## src/rtl/div_sequencer_pkg.sv

```systemverilog
`default_nettype none
// ============================================================================
//  Module      : div_pkg
//  Description : Shared types and constants for the integer divide sequencer.
//  Revision    : 1.0 - initial release
// ============================================================================
package div_pkg;

    // Iteration count for the default 32-bit datapath
    localparam int DIV_ITERS    = 32;

    // Bit of the Control Unit sign field that selects signed (DIV) mode
    localparam int SIGN_SEL_BIT = 1;

    // Sequencer states
    typedef enum logic [2:0] {
        IDLE = 3'd0,
        PREP = 3'd1,
        ITER = 3'd2,
        FIX  = 3'd3,
        DONE = 3'd4
    } div_state_t;

endpackage
`default_nettype wire

```

## src/rtl/div_sequencer_if.sv

```systemverilog
`default_nettype none
// ============================================================================
//  Module      : div_sequencer_if
//  Description : Request/result bundle between the Control Unit (master) and
//                the divide sequencer (slave).
//  Revision    : 1.0 - initial release
// ============================================================================
interface div_sequencer_if #(
    parameter int DATA_W = 32
);
    logic              start;
    logic [1:0]        sign;
    logic [DATA_W-1:0] dividend;
    logic [DATA_W-1:0] divisor;
    logic              flush;
    logic [DATA_W-1:0] hi_res;
    logic [DATA_W-1:0] lo_quo;
    logic              busy;
    logic              done;
    logic              dz_trap;

    modport master (
        output start, sign, dividend, divisor, flush,
        input  hi_res, lo_quo, busy, done, dz_trap
    );

    modport slave (
        input  start, sign, dividend, divisor, flush,
        output hi_res, lo_quo, busy, done, dz_trap
    );
endinterface
`default_nettype wire

```

## src/rtl/div_sequencer_step.sv

```systemverilog
`default_nettype none
// ============================================================================
//  Module      : div_step
//  Description : One combinational restoring shift-subtract step.
//  Revision    : 1.0 - initial release
// ============================================================================
module div_step #(
    parameter int DATA_W = 32
) (
    input  wire logic [DATA_W-1:0] rem,
    input  wire logic [DATA_W-1:0] quo,
    input  wire logic [DATA_W-1:0] dvs,
    output logic      [DATA_W-1:0] rem_nx,
    output logic      [DATA_W-1:0] quo_nx
);
    logic [DATA_W:0]   w_shift;
    logic [DATA_W+1:0] w_diff;
    logic              w_fits;

    // Shift {rem, quo} left by one; the partial remainder can briefly need
    // DATA_W+1 bits, and one extra guard bit on the subtract exposes the
    // borrow so the trial result's sign is unambiguous.
    always_comb begin
        w_shift = {rem, quo[DATA_W-1]};
        w_diff  = {1'b0, w_shift} - {2'b00, dvs};
        w_fits  = ~w_diff[DATA_W+1];
        rem_nx  = w_fits ? w_diff[DATA_W-1:0] : w_shift[DATA_W-1:0];
        quo_nx  = {quo[DATA_W-2:0], w_fits};
    end

endmodule
`default_nettype wire

```

## src/rtl/div_sequencer.sv

```systemverilog
`default_nettype none
// ============================================================================
//  Module      : div_sequencer
//  Description : Multi-cycle restoring divider for DIV/DIVU. Quotient goes to
//                LO, remainder to HI; provides busy stall, divide-by-zero
//                trap pulse and flush abort.
//                Optional feature macro: DIV_EARLY_OUT_EN (skip iterations
//                when |divisor| > |dividend|).
//  Revision    : 1.0 - initial release
// ============================================================================
module div_sequencer
    import div_pkg::*;
#(
    parameter int DATA_W = 32
) (
    input  wire logic         clk,
    input  wire logic         rst_n,
    div_sequencer_if.slave    bus
);
    localparam int c_CNT_W = $clog2(DATA_W + 1);

    div_state_t           r_state;
    div_state_t           w_next;
    logic [c_CNT_W-1:0]   r_cnt;
    logic [DATA_W-1:0]    r_a;
    logic [DATA_W-1:0]    r_b;
    logic [DATA_W-1:0]    r_rem;
    logic [DATA_W-1:0]    r_quo;
    logic [DATA_W-1:0]    r_dvs;
    logic [DATA_W-1:0]    r_hi;
    logic [DATA_W-1:0]    r_lo;
    logic                 r_signed;
    logic                 r_q_neg;
    logic                 r_r_neg;
    logic                 r_dz;

    logic                 w_neg_a;
    logic                 w_neg_b;
    logic [DATA_W-1:0]    w_mag_a;
    logic [DATA_W-1:0]    w_mag_b;
    logic [DATA_W-1:0]    w_rem_nx;
    logic [DATA_W-1:0]    w_quo_nx;
    logic                 w_early;

    // Operand magnitudes from the latched request; only negative in signed mode
    assign w_neg_a = r_signed & r_a[DATA_W-1];
    assign w_neg_b = r_signed & r_b[DATA_W-1];
    assign w_mag_a = w_neg_a ? (~r_a + 1'b1) : r_a;
    assign w_mag_b = w_neg_b ? (~r_b + 1'b1) : r_b;

`ifdef DIV_EARLY_OUT_EN
    // Quotient is trivially zero when the divisor outweighs the dividend
    assign w_early = (w_mag_b > w_mag_a);
`else
    assign w_early = 1'b0;
`endif

    div_step #(.DATA_W(DATA_W)) u_step (
        .rem    (r_rem),
        .quo    (r_quo),
        .dvs    (r_dvs),
        .rem_nx (w_rem_nx),
        .quo_nx (w_quo_nx)
    );

    // State register
    always_ff @(posedge clk or negedge rst_n) begin
        if (!rst_n) r_state <= IDLE;
        else        r_state <= w_next;
    end

    // Next-state logic; flush overrides every transition
    always_comb begin
        w_next = r_state;
        case (r_state)
            IDLE: if (bus.start) w_next = (bus.divisor == '0) ? DONE : PREP;
            PREP: w_next = w_early ? DONE : ITER;
            ITER: if (r_cnt == c_CNT_W'(DATA_W - 1)) w_next = FIX;
            FIX:  w_next = DONE;
            DONE: w_next = IDLE;
            default: w_next = IDLE;
        endcase
        if (bus.flush) w_next = IDLE;
    end

    // Datapath: operand capture, iteration, sign fix-up and HI/LO write-back
    always_ff @(posedge clk or negedge rst_n) begin
        if (!rst_n) begin
            r_cnt    <= '0;
            r_a      <= '0;
            r_b      <= '0;
            r_rem    <= '0;
            r_quo    <= '0;
            r_dvs    <= '0;
            r_hi     <= '0;
            r_lo     <= '0;
            r_signed <= 1'b0;
            r_q_neg  <= 1'b0;
            r_r_neg  <= 1'b0;
            r_dz     <= 1'b0;
        end else begin
            case (r_state)
                IDLE: begin
                    if (bus.start && !bus.flush) begin
                        r_a      <= bus.dividend;
                        r_b      <= bus.divisor;
                        r_signed <= bus.sign[SIGN_SEL_BIT];
                        r_dz     <= (bus.divisor == '0);
                    end
                end
                PREP: begin
                    r_rem   <= '0;
                    r_quo   <= w_mag_a;
                    r_dvs   <= w_mag_b;
                    r_q_neg <= w_neg_a ^ w_neg_b;
                    r_r_neg <= w_neg_a;
                    r_cnt   <= '0;
`ifdef DIV_EARLY_OUT_EN
                    if (w_next == DONE) begin
                        r_lo <= '0;
                        r_hi <= r_a;
                    end
`endif
                end
                ITER: begin
                    r_rem <= w_rem_nx;
                    r_quo <= w_quo_nx;
                    r_cnt <= r_cnt + 1'b1;
                end
                FIX: begin
                    // Gated on the DONE transition so a flush here leaves HI/LO intact
                    if (w_next == DONE) begin
                        r_lo <= r_q_neg ? (~r_quo + 1'b1) : r_quo;
                        r_hi <= r_r_neg ? (~r_rem + 1'b1) : r_rem;
                    end
                end
                default: ;
            endcase
        end
    end

    assign bus.busy    = (r_state == PREP) || (r_state == ITER) || (r_state == FIX);
    assign bus.done    = (r_state == DONE);
    assign bus.dz_trap = (r_state == DONE) && r_dz;
    assign bus.hi_res  = r_hi;
    assign bus.lo_quo  = r_lo;

endmodule
`default_nettype wire

```

## src/flat_wrapper.sv

```systemverilog
// flat-port wrapper written by rule: the top's interface ports become plain ports
module div_sequencer_flat import div_pkg::*;
#(
    parameter int DATA_W = 32
)
  (clk, rst_n, bus_start, bus_sign, bus_dividend, bus_divisor, bus_flush, bus_hi_res, bus_lo_quo, bus_busy, bus_done, bus_dz_trap);
  div_sequencer_if #(.DATA_W(DATA_W)) bus_i ();
  input  wire logic clk;
  input  wire logic rst_n;
  input wire logic [$bits(bus_i.start)-1:0] bus_start;
  input wire logic [$bits(bus_i.sign)-1:0] bus_sign;
  input wire logic [$bits(bus_i.dividend)-1:0] bus_dividend;
  input wire logic [$bits(bus_i.divisor)-1:0] bus_divisor;
  input wire logic [$bits(bus_i.flush)-1:0] bus_flush;
  output wire logic [$bits(bus_i.hi_res)-1:0] bus_hi_res;
  output wire logic [$bits(bus_i.lo_quo)-1:0] bus_lo_quo;
  output wire logic [$bits(bus_i.busy)-1:0] bus_busy;
  output wire logic [$bits(bus_i.done)-1:0] bus_done;
  output wire logic [$bits(bus_i.dz_trap)-1:0] bus_dz_trap;
  assign bus_i.start = bus_start;
  assign bus_i.sign = bus_sign;
  assign bus_i.dividend = bus_dividend;
  assign bus_i.divisor = bus_divisor;
  assign bus_i.flush = bus_flush;
  assign bus_hi_res = bus_i.hi_res;
  assign bus_lo_quo = bus_i.lo_quo;
  assign bus_busy = bus_i.busy;
  assign bus_done = bus_i.done;
  assign bus_dz_trap = bus_i.dz_trap;
  div_sequencer #(.DATA_W(DATA_W)) u_core (.clk(clk), .rst_n(rst_n), .bus(bus_i));
endmodule
```

## config.mk

```make
export PLATFORM = ihp-sg13g2
export DESIGN_NAME = div_sequencer_flat
export DESIGN_NICKNAME = d
export VERILOG_FILES = /design/src/rtl/div_sequencer_pkg.sv /design/src/rtl/div_sequencer_if.sv /design/src/rtl/div_sequencer_step.sv /design/src/rtl/div_sequencer.sv /design/src/flat_wrapper.sv
export SDC_FILE = /design/constraint.sdc
export NUM_CORES = 1
export LEC_CHECK = 0
export ABC_CLOCK_PERIOD_IN_PS = 4550
export BUFFER_PORTS_ARGS = -buffer_cell sg13g2_buf_4
export CAP_MARGIN = 30
export CORE_MARGIN = 17
export CORE_UTILIZATION = 45
export CTS_CLUSTER_SIZE = 4
export DETAILED_ROUTE_END_ITERATION = 12
export GPL_ROUTABILITY_DRIVEN = 0
export GPL_TIMING_DRIVEN = 0
export PLACE_DENSITY_LB_ADDON = 0.15
export SYNTH_ARGS = -nofsm -noshare
export SYNTH_HDL_FRONTEND = slang
export SYNTH_HIERARCHICAL = 1
export SYNTH_SLANG_ARGS = --single-unit
```

## constraint.sdc

```tcl
create_clock -name clk -period 4.55 [get_ports clk]
set_input_delay 0.455 -clock clk [delete_from_list [all_inputs] [get_ports clk]]
set_output_delay 0.455 -clock clk [all_outputs]
set_load 0.005 [all_outputs]
```

==> out/qor.txt, run 1 <==
pins over their fanout limit = 1
number of distinct standard cells referenced by the synthesized netlist = 39
average footprint of a synthesized cell = 15.7 sq um
sequential area share after synthesis = 43.6%
Cell Rows = 63
Synth area leader = dfrbpq_1
cells after synthesis = 1698
sort of element at the start of the critical path = flip-flop
Vias per Instance = 6.45
Routed Metal3 length = 30500 um
max-capacitance violation count = 0
crit end category = flip-flop
core footprint = 57800 sq um
Starting DRT DRC Count = 950
relative contribution of combinational cells to total power = 21.3%
violations in the final reports = fanout limit
post-layout util = 57.4%
total routed wire length on the Metal2 layer = 28100 um
via count = 13199
Crit Reg-Reg Endpoint = u_core/r_rem[21]$_DFFE_PN0P_
Remaining DRCs = 0
Hold Fails Final Rpt = 0
CTS H-tree lvls = 4
power density over the cells = 287 nW/um^2
worst IR drop on VDD = 5.80 mV
crit path time final = 2.58 ns
Worst Path Required = 4.82 ns
switching fraction of total power = 24.7%
Post-CTS Setup Repair Bufs = 0
Clk network pwr share = 36.4%
Antenna Cells = 0
Hold Worst Slack = 0.227 ns
top cells by area in the synthesized netlist = dfrbpq_1 44%, mux2_1 6.2%, o21ai_1 5.8%
FILL cells = 3055
HPWL after detailed placement = 48600 um
TritonCTS clock tree = built
cell area after synthesis = 26600 sq um
worst rel slew slack = 83.0%
overall fraction of global-route tracks in use = 10.5%
Clock Tree Buf Depth = 3
terminating pin of the worst hold path = u_core/r_state[1]$_DFF_PN0_
vias in the first global route = 13426
count of boundary I/O pins = 137
Die Y-Extent = 277 um
sequential fraction of design power = 42.3%
Clock Skew = 0.0170 ns
latest clock arrival within the worst-skew pair = 0.39 ns
synthesis-to-layout area growth = 24.7%
instance area at placement = 29500 sq um
post-synthesis net count = 1768
biggest fanout along the worst timing path = 8
mean routed wirelength per cell = 29.9 um
total negative setup slack = 0 ns
initial antenna violation count = 0
total net switching power = 0.00235 W
clock transition at the register clock pins on the worst setup and hold paths after CTS = 0.02 ns
Final Routed Wirelength = 61200 um
predominant post-synthesis flop cell = dfrbpq_1
TritonRoute pass-1 iters = 5
Hold Crit Start = bus_flush
input/output buffers = 135
total of endpoints with negative setup slack in the final report = 0
Overflow after GRT = 0
R2R setup slack = 1.97 ns
post-layout net count = 2113
class of the most critical setup path = flip-flop to flip-flop
most common cell after layout, fill and taps aside = buf_1
share of Yosys cell area claimed by the top area cell type = 43.6%
FF-to-FF Start = u_core/r_rem[4]$_DFFE_PN0P_
Leak = 1800 nW
Arr. time, crit path = 2.84 ns
period utilization = 56.7%
max frequency = 388 MHz
final instance area = 33200 sq um
RSZ-0062 raised after global routing = no
Internal Power = 0.00717 W
Tightest Hold Check Type = primary input to flip-flop
top library cells by usage in the layout, fill and taps aside = 274 x buf_1, 237 x dfrbpq_1, 179 x nand2_1, 171 x o21ai_1, 147 x buf_4
cells resized by post-CTS repair = 0
max-slew violation count = 0
pin count of the biggest net entering global routing = 17
flop and latch count out of synthesis = 237
Slew @ Worst Pin = 0.426 ns
Hold Path Depth = 2
Worst R2R Path Depth = 18
Post-CTS Hold Fix Bufs = 0
count of warnings emitted by yosys = 5
clock sink count = 237
result of the run = finished with violations
Clk Tree Root Cell = buf_8
share of post-route cells with drive strength above 1 = 13.6%
Taps Inserted = 0
wire length of the first global-routing pass = 94000 um
die width = 277 um
clock buffer count from CTS = 77
Initial Util = 46.0%
detailed-routed wire length on Metal4 = 2600 um
antenna viol nets, final = 0
die outline area = 76900 sq um
## through the flow
stage | setup slack (ns) | total power, W | instances
floorplan | 2.56 | 0.00522 | 1698
global placement | 2.20 | 0.00596 | 1833
detailed placement | 1.99 | 0.00606 | 1964
CTS | 1.99 | 0.00954 | 2047
global route | 1.76 | 0.00994 | 2047
finish | 1.97 | 0.00953 | 2047
## state kept, by name, summed over array words and instances (netlist names), 3 cells and up
signal and count:
u_core/r_cnt 6, u_core/r_rem 32, u_core/r_quo 32, u_core/bus.lo_quo 32, u_core/r_b 32, u_core/bus.hi_res 32, u_core/r_state 3, u_core/r_dvs 32
u_core/r_a 32
## power groups by stage
stage                     clock network [W]  logic [W]  registers [W]
after floorplan                           0    0.00132        0.00390
after global placement                    0    0.00191        0.00405
after detailed placement                  0    0.00201        0.00405
after CTS                           0.00348    0.00202        0.00404
after global routing                0.00359    0.00224        0.00410
final                               0.00347    0.00203        0.00403
## worst max path at each step
| stage | slack, ns | endpoint | startpoint |
|---|---|---|---|
| after global routing | 1.76 | u_core/r_rem[25]$_DFFE_PN0P_ | u_core/r_rem[4]$_DFFE_PN0P_ |
| after detailed placement | 1.99 | u_core/r_rem[10]$_DFFE_PN0P_ | u_core/r_rem[4]$_DFFE_PN0P_ |
| after floorplan | 2.56 | u_core/r_rem[19]$_DFFE_PN0P_ | u_core/r_rem[4]$_DFFE_PN0P_ |
| final | 1.97 | u_core/r_rem[21]$_DFFE_PN0P_ | u_core/r_rem[4]$_DFFE_PN0P_ |
| after CTS | 1.99 | u_core/r_rem[10]$_DFFE_PN0P_ | u_core/r_rem[4]$_DFFE_PN0P_ |
| after global placement | 2.20 | u_core/bus.lo_quo[18]$_DFFE_PN0P_ | rst_n |
## layout make-up
class | instances | area [sq um] | area share [%]
inverters | 95 | 517 | 1.56
plain buffers | 175 | 1550 | 4.68
repair buffers | 266 | 2910 | 8.77
clock buffers | 81 | 3650 | 11.0
clock inverters | 2 | 12.7 | 0.0383
flip-flops and latches | 237 | 11600 | 35.0
multi-input cells | 1191 | 12900 | 39.0
## critical path, cell delays in order, from the launching register on
cell      delay, ns
dfrbpq_1       0.25
buf_8          0.12
nand2b_1       0.07
nand4_1        0.19
or4_1          0.25
nand4_1        0.06
buf_4          0.11
a22oi_1        0.09
a21oi_2        0.19
a21o_2         0.14
a22oi_1        0.07
o21ai_1        0.11
buf_4          0.16
buf_8          0.09
buf_1          0.20
nand2_1        0.10
xnor2_1        0.11
a22oi_1        0.09
inv_1          0.05
## layer usage
| metal | track usage, % | part of all wire, % | up-vias |
|---|---|---|---|
| Metal4 | 0.184 | 4.2 | 4 |
| Metal1 | - | - | 6763 |
| Metal5 | 0 | 0.041 | - |
| Metal3 | 18.6 | 50 | 391 |
| Metal2 | 23.4 | 46 | 6041 |
## kinds of logic (layout without fill, tap and decap cells)
group	count (synthesis)	count (layout)	synth area share [%]
simple gates	616	616	21.8
compound gates	340	340	12.7
buf+inv	270	619	7.78
flops	237	237	43.6
xor+xnor	144	144	7.85
mux	91	91	6.20
## synthesized netlist by cell type (all sizes together) (50+ instances only)
master    n
nand2   180
mux2     91
dfrbpq  237
nor2     69
nor4     50
xnor2    88
inv      95
a21oi    66
buf     175
xor2     56
a22oi    62
nand3    54
nor3     53
o21ai   171
Note: power is estimated with default switching activity, not from simulation.
==> run 2: changes to the inputs <==
ABC_CLOCK_PERIOD_IN_PS = 2400   (was 4550)
clock period = 2.4 ns   (was 4.55 ns; I/O delays follow)
==> run 2 against run 1 <==
Net effect:
- the flow still finishes with violations (fanout limit)
- core utilization grew 1.1 points
- sequential power increased by 90%
- fmax is 15% higher
- flip-flop and latch count unchanged
- design area increased by 1.9%
- die area unchanged
- via count increased by 1.3%
- power rose by 90%
- clock power increased by 89%
- critical path depth fell by 1
- count of clock-buffer cells in the layout did not move
- critical path type unchanged
- largest power group unchanged
==> out/qor.txt, run 2 (synthesis results as in run 1) <==
Clock Skew = 0.0140 ns
TritonRoute pass-1 iters = 7
max-capacitance violation count = 0
crit end category = flip-flop
antenna viol nets, final = 0
R2R setup slack = 0.16 ns
overall power consumption = 0.0181 W
Tightest Hold Check Type = primary input to flip-flop
FF+latch area = 11600 sq um
Arr. time, crit path = 2.50 ns
die width = 277 um
count of boundary I/O pins = 137
CTS H-tree lvls = 4
synthesis-to-layout area growth = 27.1%
Internal Power = 0.0136 W
clock buffer count from CTS = 77
pin count of the biggest net entering global routing = 17
Taps Inserted = 0
Overflow after GRT = 0
TritonCTS clock tree = built
mean routed wirelength per cell = 29.6 um
Hold Fails Final Rpt = 0
final worst-path setup slack = 0.162 ns
Clock Tree Buf Depth = 3
Slew @ Worst Pin = 0.422 ns
relative contribution of combinational cells to total power = 21.4%
top library cells by usage in the layout, fill and taps aside = 278 x buf_1, 232 x dfrbpq_1, 179 x nand2_1, 171 x o21ai_1, 149 x buf_4
sort of element at the start of the critical path = flip-flop
vias in the first global route = 13586
RSZ-0062 raised after global routing = no
core footprint = 57800 sq um
initial antenna violation count = 0
Initial Util = 46.0%
Clk Tree Root Cell = buf_8
Post-Place Worst Slack = -0.155 ns
clock sink count = 237
Leak = 1770 nW
period utilization = 93.3%
Die Y-Extent = 277 um
crit path time final = 2.24 ns
worst rel slew slack = 83.2%
Worst Path Required = 2.66 ns
via count = 13370
input/output buffers = 135
Clk network pwr share = 36.3%
most common cell after layout, fill and taps aside = buf_1
power density over the cells = 535 nW/um^2
total of endpoints with negative setup slack in the final report = 0
result of the run = finished with violations
clock transition at the register clock pins on the worst setup and hold paths after CTS = 0.02 ns
max frequency = 447 MHz
overall fraction of global-route tracks in use = 10.5%
share of post-route cells with drive strength above 1 = 13.8%
HPWL after detailed placement = 48600 um
total net switching power = 0.00447 W
Multi-input gate area = 13000 sq um
Starting DRT DRC Count = 915
max-slew violation count = 0
die outline area = 76900 sq um
Remaining DRCs = 0
biggest fanout along the worst timing path = 8
sequential fraction of design power = 42.2%
switching fraction of total power = 24.7%
latest clock arrival within the worst-skew pair = 0.39 ns
Antenna Cells = 0
class of the most critical setup path = flip-flop to flip-flop
Cell Rows = 63
pins over their fanout limit = 1
Final Routed Wirelength = 61700 um
worst IR drop on VDD = 11.0 mV
FILL cells = 3018
Vias per Instance = 6.40
post-layout net count = 2154
violations in the final reports = fanout limit
wire length of the first global-routing pass = 94800 um
-- run 2: cell count changes in the layout (fill, tap and decap cells not counted), sizes merged --
cell / delta
buf: +8
dlygate4sd3: +33
-- run 2: per-stage QoR --
step	util [%]	cells	area (sq um)	hold WS (ns)	TNS, ns
after floorplan	-	1698	26600	0.260	0
after CTS	58.3	2081	33700	0.000634	0
after detailed placement	51.1	1964	29500	0.278	-2.21
after global routing	58.5	2088	33800	0.00207	0
after global placement	49.4	1833	28600	0.275	0
final	58.5	2088	33800	0.0524	0
-- run 2: final timing paths --
path | startpoint | endpoint | depth (start not counted)
hold / removal | bus_divisor[28] | u_core/r_b[28]$_DFFE_PN0P_ | 2
hold reg to reg | u_core/bus.hi_res[22]$_DFFE_PN0P_ | u_core/bus.hi_res[22]$_DFFE_PN0P_ | 2
setup reg to reg | u_core/r_quo[31]$_DFFE_PN0P_ | u_core/r_rem[21]$_DFFE_PN0P_ | 17
setup / recovery | u_core/r_quo[31]$_DFFE_PN0P_ | u_core/r_rem[21]$_DFFE_PN0P_ | 17
min in group asynchronous | rst_n | u_core/bus.hi_res[15]$_DFFE_PN0P_ | 3
max in group asynchronous | rst_n | u_core/bus.hi_res[9]$_DFFE_PN0P_ | 5
-- run 2: critical path, stage by stage, from the launching register on --
cell,delay (ns)
dfrbpq_2,0.25
nand2b_2,0.17
a221oi_1,0.19
or4_1,0.14
nand4_1,0.11
buf_4,0.12
a22oi_1,0.12
a21oi_2,0.11
a21o_2,0.16
a22oi_1,0.09
o21ai_1,0.09
buf_4,0.12
buf_8,0.09
buf_4,0.10
nand2_1,0.05
xnor2_1,0.09
a22oi_1,0.09
inv_1,0.05
-- run 2: power by group through the flow --
stage,Combinational [W],Sequential (W),Clock (W)
finish,0.00388,0.00765,0.00657
global route,0.00430,0.00778,0.00680
CTS,0.00387,0.00765,0.00661
detailed placement,0.00382,0.00768,0
global placement,0.00363,0.00767,0
floorplan,0.00251,0.00739,0
-- run 2: routing by layer --
| metal | vias to the layer above | GRT usage [%] | wire length [um] |
|---|---|---|---|
| Metal1 | 6840 | - | - |
| Metal5 | - | 0 | 47 |
| Metal3 | 364 | 18.7 | 30400 |
| Metal2 | 6162 | 23.7 | 29000 |
| Metal4 | 4 | 0.190 | 2220 |
-- run 2: timing repair --
action	in CTS	in global routing
endpoints found under the hold margin	33	0
setup endpoints to repair	24	26
setup buffers	1	7
gates resized for setup	3	10
hold buffers	33	0
pin swaps	1	7
-- run 2: final cells by class --
type | instances | share of cell area [%]
Buffer | 175 | 4.59
Sequential cell | 237 | 34.3
Inverter | 95 | 1.53
Multi-Input combinational cell | 1191 | 38.3
Timing Repair Buffer | 307 | 10.4
Clock buffer | 81 | 10.8
Clock inverter | 2 | 0.0375
==> run 3: changes to the inputs <==
CORE_UTILIZATION = 55   (was 45)
==> run 3 against run 2 <==
Net effect:
- register-to-register slack better by 0.04 ns
- non-clock buffer count fell by 31
- global-route usage is 1.6 points higher
- via count rose by 1.2%
- setup slack better by 0.038 ns
- clock power barely moved
- sequential share of layout area increased by 0.52 points
- hold slack lost 0.0088 ns
- critical path depth down 1
- largest cell class unchanged
- first-iteration DRC count fell by 16%
- critical path type unchanged
- the run still ends with fanout limit unresolved
==> out/qor.txt, run 3 (synthesis results as in run 1) <==
share of post-route cells with drive strength above 1 = 14.1%
crit end category = flip-flop
sort of element at the start of the critical path = flip-flop
core footprint = 47300 sq um
HPWL after detailed placement = 46800 um
Clk Tree Root Cell = buf_8
terminating pin of the worst hold path = u_core/r_a[0]$_DFFE_PN0P_
vias in the first global route = 13426
FF+latch area = 11600 sq um
Hold Path Depth = 2
Crit Reg-Reg Endpoint = u_core/r_rem[10]$_DFFE_PN0P_
Worst R2R Path Depth = 16
Clk network pwr share = 36.2%
Antenna Cells = 0
Internal Power = 0.0136 W
via count = 13524
clock buffer count from CTS = 77
Taps Inserted = 0
R2R setup slack = 0.20 ns
max-slew violation count = 0
relative contribution of combinational cells to total power = 21.6%
result of the run = finished with violations
input/output buffers = 135
RSZ-0062 raised after global routing = no
top library cells by usage in the layout, fill and taps aside = 278 x buf_1, 231 x dfrbpq_1, 179 x nand2_1, 171 x o21ai_1, 149 x buf_4
crit path time final = 2.20 ns
power density over the cells = 542 nW/um^2
FILL cells = 2164
Starting DRT DRC Count = 769
FF-to-FF Start = u_core/r_rem[8]$_DFFE_PN0P_
worst rel slew slack = 80.2%
CTS H-tree lvls = 4
Leak = 1150 nW
Hold Crit Start = bus_dividend[0]
violations in the final reports = fanout limit
TritonCTS clock tree = built
Vias per Instance = 6.57
Clock Skew = 0.00767 ns
die width = 254 um
Post-Place Worst Slack = -0.151 ns
Slew @ Worst Pin = 0.497 ns
Overflow after GRT = 0
Initial Util = 56.3%
most common cell after layout, fill and taps aside = buf_1
clock sink count = 237
total negative setup slack = 0 ns
class of the most critical setup path = flip-flop to flip-flop
Arr. time, crit path = 2.47 ns
Die Y-Extent = 254 um
Cell Rows = 57
worst IR drop on VDD = 38.8 mV
final worst-path setup slack = 0.200 ns
total of endpoints with negative setup slack in the final report = 0
max-capacitance violation count = 0
period utilization = 91.7%
Hold Fails Final Rpt = 0
antenna viol nets, final = 0
pins over their fanout limit = 1
Tightest Hold Check Type = primary input to flip-flop
pin count of the biggest net entering global routing = 17
count of boundary I/O pins = 137
sequential fraction of design power = 42.2%
initial antenna violation count = 0
total net switching power = 0.00446 W
synthesis-to-layout area growth = 25.2%
Remaining DRCs = 0
TritonRoute pass-1 iters = 6
wire length of the first global-routing pass = 92700 um
Clock Tree Buf Depth = 3
Worst Path Required = 2.67 ns
max frequency = 455 MHz
latest clock arrival within the worst-skew pair = 0.39 ns
mean routed wirelength per cell = 29.0 um
Multi-input gate area = 12900 sq um
post-layout net count = 2123
Final Routed Wirelength = 59600 um
overall fraction of global-route tracks in use = 12.2%
die outline area = 64500 sq um
clock transition at the register clock pins on the worst setup and hold paths after CTS = 0.02 ns
switching fraction of total power = 24.7%
biggest fanout along the worst timing path = 8
## run 3: power by group through the flow
| stage | Clock [W] | Sequential (W) | Combinational, W |
|---|---|---|---|
| final | 0.00655 | 0.00763 | 0.00390 |
| after global routing | 0.00677 | 0.00775 | 0.00428 |
| after CTS | 0.00657 | 0.00764 | 0.00383 |
| after detailed placement | 0 | 0.00766 | 0.00380 |
| after global placement | 0 | 0.00764 | 0.00358 |
| after floorplan | 0 | 0.00739 | 0.00251 |
## run 3: critical path, stage by stage, from the launching register on
cell	delay [ns]
dfrbpq_1	0.19
buf_1	0.21
xnor2_1	0.14
nand4_1	0.16
nor3_1	0.15
a22oi_1	0.11
a21oi_2	0.11
a21o_2	0.11
a22oi_1	0.07
o21ai_1	0.10
buf_4	0.16
buf_16	0.09
buf_4	0.11
nand3_1	0.11
xnor2_1	0.11
a22oi_1	0.09
inv_1	0.05
## run 3: stage by stage
stage / cell area (sq um) / power (W) / hold slack [ns] / cells / util (%)
2_1_floorplan: 26600 / 0.00990 / 0.260 / 1698 / -
4_1_cts: 33200 / 0.0180 / 0.0139 / 2046 / 70.2
6_report: 33300 / 0.0181 / 0.0436 / 2057 / 70.5
3_3_place_gp: 28600 / 0.0112 / 0.272 / 1833 / 60.5
3_5_place_dp: 29500 / 0.0115 / 0.279 / 1961 / 62.4
5_1_grt: 33300 / 0.0188 / 0.000552 / 2057 / 70.5
## run 3: worst max-delay path by stage
stage / endpoint / startpoint / depth (start not counted)
after floorplan: u_core/r_rem[19]$_DFFE_PN0P_ / u_core/r_rem[4]$_DFFE_PN0P_ / 17
after global placement: u_core/r_rem[10]$_DFFE_PN0P_ / u_core/r_rem[4]$_DFFE_PN0P_ / 17
after detailed placement: u_core/r_rem[10]$_DFFE_PN0P_ / u_core/r_rem[4]$_DFFE_PN0P_ / 18
after CTS: u_core/r_rem[10]$_DFFE_PN0P_ / u_core/r_rem[4]$_DFFE_PN0P_ / 18
after global routing: u_core/r_rem[10]$_DFFE_PN0P_ / u_core/r_rem[22]$_DFFE_PN0P_ / 16
final: u_core/r_rem[10]$_DFFE_PN0P_ / u_core/r_rem[8]$_DFFE_PN0P_ / 16
## run 3: routing by layer
layer	vias up	global-route usage, %	wire length (um)
Metal1	6789	-	-
Metal3	450	21.1	29100
Metal4	2	0.195	2320
Metal5	-	0	2
Metal2	6283	28.1	28200
## run 3: timing repair
| action | in CTS | in global routing |
|---|---|---|
| hold endpoints to repair | 1 | 0 |
| endpoints found under the setup margin | 24 | 25 |
| resized for setup | 2 | 14 |
| setup buffers | 1 | 11 |
| pin swaps | 1 | 11 |
| hold buffers | 1 | 0 |
## run 3: area by class of cell
class                   count  area share [%]
multi-input cells        1191            38.8
flip-flops and latches    237            34.9
clock buffers              81            11.0
repair buffers            276            9.08
plain buffers             175            4.66
inverters                  95            1.55
clock inverters             2          0.0381
